**config.mk**
```make
export PLATFORM = asap7
export DESIGN_NAME = tdm_demux
export DESIGN_NICKNAME = d
export VERILOG_FILES = /design/src/rtl/tdm_demux.sv
export SDC_FILE = /design/constraint.sdc
export NUM_CORES = 1
export LEC_CHECK = 0
export BUFFER_PORTS_ARGS = -buffer_cell BUFx3_ASAP7_75t_R
export CORE_MARGIN = 1
export CORE_UTILIZATION = 50
export CORNER = TC
export DETAILED_ROUTE_END_ITERATION = 7
export GPL_ROUTABILITY_DRIVEN = 0
export PLACE_DENSITY_LB_ADDON = 0.25
export SLEW_MARGIN = 10
export SYNTH_ARGS = -nofsm -noshare
export SYNTH_HDL_FRONTEND = slang
export SYNTH_SLANG_ARGS = --single-unit
```
**constraint.sdc**
```tcl
# times in ps, capacitances in fF
create_clock -name clock -period 280 [get_ports clock]
set_clock_uncertainty 20 [all_clocks]
set_input_delay 28 -clock clock [delete_from_list [all_inputs] [get_ports clock]]
set_output_delay 28 -clock clock [all_outputs]
set_load 5 [all_outputs]
```
**src/rtl/tdm_demux.sv**
```systemverilog
// tdm_demux: splits a sync-framed TDM word stream into one registered
// output word per channel; only complete, well-framed frames update dout.
module tdm_demux #(
    parameter int unsigned WIDTH    = 8,
    parameter int unsigned CHANNELS = 2
) (
    input  logic                               clock,
    input  logic                               reset,
    input  logic [WIDTH-1:0]                   din,
    input  logic                               in_valid,
    input  logic                               sync,
    output logic [CHANNELS-1:0][WIDTH-1:0]     dout,
    output logic                               frame_valid,
    output logic                               locked,
    output logic                               sync_err
);

    localparam int unsigned SLOT_W = $clog2(CHANNELS);

    typedef enum logic {
        HUNT    = 1'b0,
        COLLECT = 1'b1
    } state_e;

    state_e                          state_q, state_d;
    logic [SLOT_W-1:0]               slot_q, slot_d;
    logic [WIDTH-1:0]                slot0_q, slot0_d;
    logic [CHANNELS-1:1][WIDTH-1:0]  shadow_q, shadow_d;
    logic [CHANNELS-1:0][WIDTH-1:0]  dout_q, dout_d;
    logic                            frame_valid_q, frame_valid_d;
    logic                            locked_q, locked_d;
    logic                            sync_err_q, sync_err_d;

    logic                            last_slot;
    logic                            slot_zero;

    assign last_slot = (slot_q == SLOT_W'(CHANNELS - 1));
    assign slot_zero = (slot_q == '0);

    // State and output registers with synchronous reset
    always_ff @(posedge clock) begin
        if (reset) begin
            state_q       <= HUNT;
            slot_q        <= '0;
            slot0_q       <= '0;
            shadow_q      <= '0;
            dout_q        <= '0;
            frame_valid_q <= 1'b0;
            locked_q      <= 1'b0;
            sync_err_q    <= 1'b0;
        end else begin
            state_q       <= state_d;
            slot_q        <= slot_d;
            slot0_q       <= slot0_d;
            shadow_q      <= shadow_d;
            dout_q        <= dout_d;
            frame_valid_q <= frame_valid_d;
            locked_q      <= locked_d;
            sync_err_q    <= sync_err_d;
        end
    end

    // Next FSM state and slot position; bubbles leave everything unchanged
    always_comb begin
        state_d = state_q;
        slot_d  = slot_q;
        if (in_valid) begin
            case (state_q)
                HUNT: begin
                    if (sync) begin
                        state_d = COLLECT;
                        slot_d  = SLOT_W'(1);
                    end
                end
                COLLECT: begin
                    if (sync) begin
                        // early sync restarts a frame, expected sync continues
                        slot_d = SLOT_W'(1);
                    end else if (slot_zero) begin
                        // missing sync: lose alignment
                        state_d = HUNT;
                        slot_d  = '0;
                    end else if (last_slot) begin
                        slot_d = '0;
                    end else begin
                        slot_d = slot_q + SLOT_W'(1);
                    end
                end
                default: begin
                    state_d = HUNT;
                    slot_d  = '0;
                end
            endcase
        end
    end

    // Data capture, frame publication and status pulses
    always_comb begin
        slot0_d       = slot0_q;
        shadow_d      = shadow_q;
        dout_d        = dout_q;
        frame_valid_d = 1'b0;
        sync_err_d    = 1'b0;
        locked_d      = (state_d == COLLECT);
        if (in_valid) begin
            if (sync) begin
                slot0_d    = din;
                sync_err_d = (state_q == COLLECT) && !slot_zero;
            end else if (state_q == COLLECT) begin
                if (slot_zero) begin
                    sync_err_d = 1'b1;
                end else begin
                    for (int k = 1; k < int'(CHANNELS); k++) begin
                        if (slot_q == SLOT_W'(k)) begin
                            shadow_d[k] = din;
                        end
                    end
                    if (last_slot) begin
                        // final word bypasses the shadow straight into dout
                        dout_d[0] = slot0_q;
                        for (int k = 1; k < int'(CHANNELS) - 1; k++) begin
                            dout_d[k] = shadow_q[k];
                        end
                        dout_d[CHANNELS-1] = din;
                        frame_valid_d      = 1'b1;
                    end
                end
            end
        end
    end

    assign dout        = dout_q;
    assign frame_valid = frame_valid_q;
    assign locked      = locked_q;
    assign sync_err    = sync_err_q;

endmodule

```
# ---- After elaboration in Yosys (flattened, before gate mapping)
# Cells that the tools add are included.
dict set report op_classes {
  n_addsub 0
  n_mul 0
  div_mod_pow 0
  magnitude_cmp 0
  n_eq_ne 1
  shifts 0
  muxes 10
  bitwise_logic 3
  reduce_logical 6
}
# cell n
set ops {}
lappend ops {{1-bit two-way mux} 8}
lappend ops {{1-bit one-hot mux with 2 select lines} 2}
lappend ops {{2-bit AND reduction} 2}
lappend ops {{4-bit AND reduction} 1}
lappend ops {{4-bit OR reduction} 1}
lappend ops {{1-bit NOT} 3}
lappend ops {{2-bit != test (second input constant)} 1}
lappend ops {{2-bit OR reduction} 1}
lappend ops {{1-bit logical AND} 1}
dict set report totals {
  reg_bits 28
  latch_bits 0
  mem_bits_rw 0
  mem_bits_ro 0
  input_bits 12
  output_inout_bits 19
  word_cells 27
  memories 0
}

# ---- Logic depth before layout (Yosys ltp)
dict set report logic_depth {
  ltp_word 4
  ltp_mapped 5
  mapped_depth_nobuf 3
}

# ---- Worst setup path before layout
# Ideal clock, no wire load.
dict set report synth_path {
  kind {flip-flop to flip-flop}
  from {register slot_q (netlist: last_slot)}
  to {register dout_q (netlist bit dout[10])}
  setup_time_ps 20.9
  arrival_time_ps 185.3
  required_time_ps 239.1
  slack_ps 53.9
  stages_incl_launch_ff 6
  n_path_buf 2
  synth_period_minus_slack_ps 226.1
  path_cell_list {DFFHQNx1 -> OR2x2 -> BUFx6f -> BUFx12f -> OR5x1 -> OAI21x1}
}
dict set report synth_between {
  elab_chain_cells 1
}
# item line_no
set synth_rtl {}
lappend synth_rtl {{start, declared} 26} ;# logic [SLOT_W-1:0] slot_q, slot_d;
lappend synth_rtl {{start signal, assigned} 53} ;# slot_q <= slot_d;
lappend synth_rtl {{4-bit AND reduction (no line)} --}
lappend synth_rtl {{end signal, assigned} 56} ;# dout_q <= dout_d;
lappend synth_rtl {{end, declared} 29} ;# logic [CHANNELS-1:0][WIDTH-1:0] dout_q, dout_d;
# No other way between the ends.
# A chain may end at the register's enable or synchronous reset.

# ---- Final worst setup path
dict set report layout_path {
  from {register slot_q (netlist: last_slot)}
  to {register dout_q (netlist bit dout[4])}
}
# The elaborated chain is that of the path after synthesis.

==> summary.md <==
| Metric | Value |
|---|---|
| Total CTS buffers | 3 |
| Leading area contributor after synthesis | DFFHQNx1 |
| Seq/Total Area, Yosys | 47.90% |
| H-tree depth | 1 |
| Count of cell types in the netlist | 21 |
| FF+latch count, synth | 28 |
| Crit Reg-Reg Endpoint | dout[4] |
| Pwr dens | between 9000 and 10000 nW/µm² |
| Synth warn | 1 |
| Peak VDD IR | 0.005832 V |
| WS Path Type | reg -> reg |
| First-pass GRT wire length | 494 µm |
| Fmax | 4042 MHz |
| CP required | 311 ps |
| Most frequent cells after synthesis | INVx1 (29), DFFHQNx1 (28), OA211x2 (23), NAND2x1 (9), OR4x1 (9) |
| CP max stage delay | 72 ps |
| Leak Pwr | 0.02111 µW |
| Most frequent cell after synthesis | INVx1 |
| Clk root buf | BUFx2 |
| Final WL | just over 300 µm |
| Slew @ Worst Pin | 133.4 ps |
| Gr ovfl total | 0 |
| Placed cell area | 20.12 µm² |
| First-pass iteration count of the detailed router | 3 |
| Post-DR vias/cell | 5.848 |
| # IOs | 31 |
| Skew-Pair Late Insertion Delay | 51 ps |
| Slowest-stage cell, CP | DFFHQNx1 |
| Crit path to | dout[4] |
| FF-to-FF path depth | 3 |
| Post-CTS setup buffers | 0 |
| R2r setup slk | 33 ps |
| Hold_ws | 2.090 ps |
| Dominant synthesized flop cell | DFFHQNx1 |
| Setup TNS | 0 ps |
| HPWL after DPL | 211.6 µm |
| Final instance area | 22.02 µm² |
| TritonCTS clock tree | built |
| DIE AREA | 61.43 µm² |
| DR iter-0 viols | 5 |
| Die height | 7.838 µm |
| Crit. End Element | flip-flop |
| DR WL/cell | 1.415 µm |
| Vias | 1269 |
| Number of diodes | 0 |
| Post-Syn Nets | 138 |
| Syn_area_per_cell | around 0.14 µm² |
| Slew HR | 58.32% |
| Critical Path Source Type | flip-flop |
| Final hold vios | 0 |
| Placed cell count | between 150 and 200 |
| Share of layout cells above drive strength 1 | 53.14% |
| GRT Util Overall | 6.185% |
| Period utilization | 88.36% |
| Unrepaired setup endpoints after global routing | no |
| Cell area after synthesis | 17.04 µm² |
| Nets@finish | 189 |
| Number of max-cap violations | 0 |
| Clk slew on worst S/H paths | approximately 46 ps |
| Final Setup Violations | 0 |
| Post-route insts no fill | between 200 and 250 |
| Clock Path Buffers | 2 |
| Slew Limit Fails | 0 |
| Top-area cell type share of the netlist area | 47.90% |
| Hold/Removal Path Class | in -> reg |
| Core Area | 32.76 µm² |
| R2R Path Start | last_slot |
| Worst path cell trace | OR2x2 -> NOR3x2 -> OA211x2 |
| Ranking of synthesized cells by area | DFFHQNx1 (48%), OA211x2 (16%), INVx1 (7.4%), OR4x1 (5.4%), NAND2x1 (4.6%) |
| Syn Inst Count | 126 |
| Antenna Nets Post-Route | 0 |
| CTS resizes | 0 |
| Sink Count | 28 |
| Initial Util | between 50% and 60% |
| CP Launch Point | last_slot |
| Largest net degree at the start of global routing | 26 |
| Core Rows | 21 |
| Arr. time, crit path | 278 ps |
| Chip Width | 7.838 µm |
| Status | finished clean |
| Count of input and output buffers | 30 |
| Vias in the first global route | roughly 1200 |
| Total power | approximately 200 µW |
| Asr flop ratio synth | 0% |
| Minimum clock period | approximately 250 ps |
| Peak fanout along the critical path | 17 |
| Area grow syn2layout | 29.17% |
| DRC | 0 |
registers in the layout, indices dropped and copies added, names as in the netlist:
signal and count:
locked 1, last_slot 1, sync_err 1, slot0_q 8, dout 16, frame_valid 1
stage by stage:
step	worst slack, ps	utilization (%)
final	32.60	67.20
after global routing	28.90	67.20
after CTS	34.17	66.53
after detailed placement	43.71	61.42
after global placement	48.59	61.42
after floorplan	53.86	-
critical path: cells and delay by family, from the launching register on:
kind	cells	cell delay, ps
and+or+nand+nor	2	104
DFF	1	72
AOI/OAI and AO/OA	1	46
timing repair:
action	4_1_cts	5_1_grt
hold buffers	20	3
hold endpoints to repair	12	3
endpoints found under the setup margin	0	0
layout by cell type, fill, tap and decap left out:
cell type  instances
AND2x2             1
OAI21x1            1
INVx2              1
OR2x2              2
INVx1             29
OR4x2              6
XOR2x2             1
BUFx2             26
AOI21x1            2
OR4x1              9
NOR3x2             1
DFFHQNx1          28
OR5x1              1
NAND2x1            9
OA211x2           23
BUFx6f             1
AND4x1             1
AO21x1             2
BUFx3             31
routing by layer:
metal  wire, µm  global-route usage, %
M7            0                      0
M6            0                      0
M2          120                  13.26
M3          138                  12.02
M5           16                  1.801
M4           32                  3.333
how the worst min path moves through the flow:
stage | start | slack, ps | to | cells past startpoint
3_3_place_gp | reset | 23 | locked | 2
5_1_grt | din[2] | 2 | dout[10] | 5
6_report | din[2] | 2 | dout[10] | 5
3_5_place_dp | reset | 24 | locked | 2
2_1_floorplan | reset | 3 | last_slot | 1
4_1_cts | din[6] | 0.4 | slot0_q[6] | 3
kinds of logic after synthesis:
| kind of cell | Yosys count | synth area share [%] |
|---|---|---|
| buffers and inverters | 39 | 13.69 |
| flip-flops | 28 | 47.90 |
| XOR/XNOR | 1 | 0.9410 |
| AO/OA/AOI/OAI | 28 | 18.82 |
| AND/OR/NAND/NOR | 30 | 18.65 |
layout make-up:
class                   count  area [µm²]
fillers                   177       10.75
flip-flops and latches     28       8.165
multi-input cells          59       6.546
repair buffers             55       4.534
inverters                  30       1.327
well taps                  42       1.225
clock buffers               3      0.2187
report_power, final:
| part | switching [µW] | total, µW | internal, µW | leakage, µW |
|---|---|---|---|---|
| registers | 2.24 | 124 | 122 | 0.00620 |
| logic | 15.1 | 30.1 | 15.0 | 0.0147 |
| clock network | 33.1 | 44.4 | 11.3 | 0.000205 |
Power figures use the tool's default switching activity.
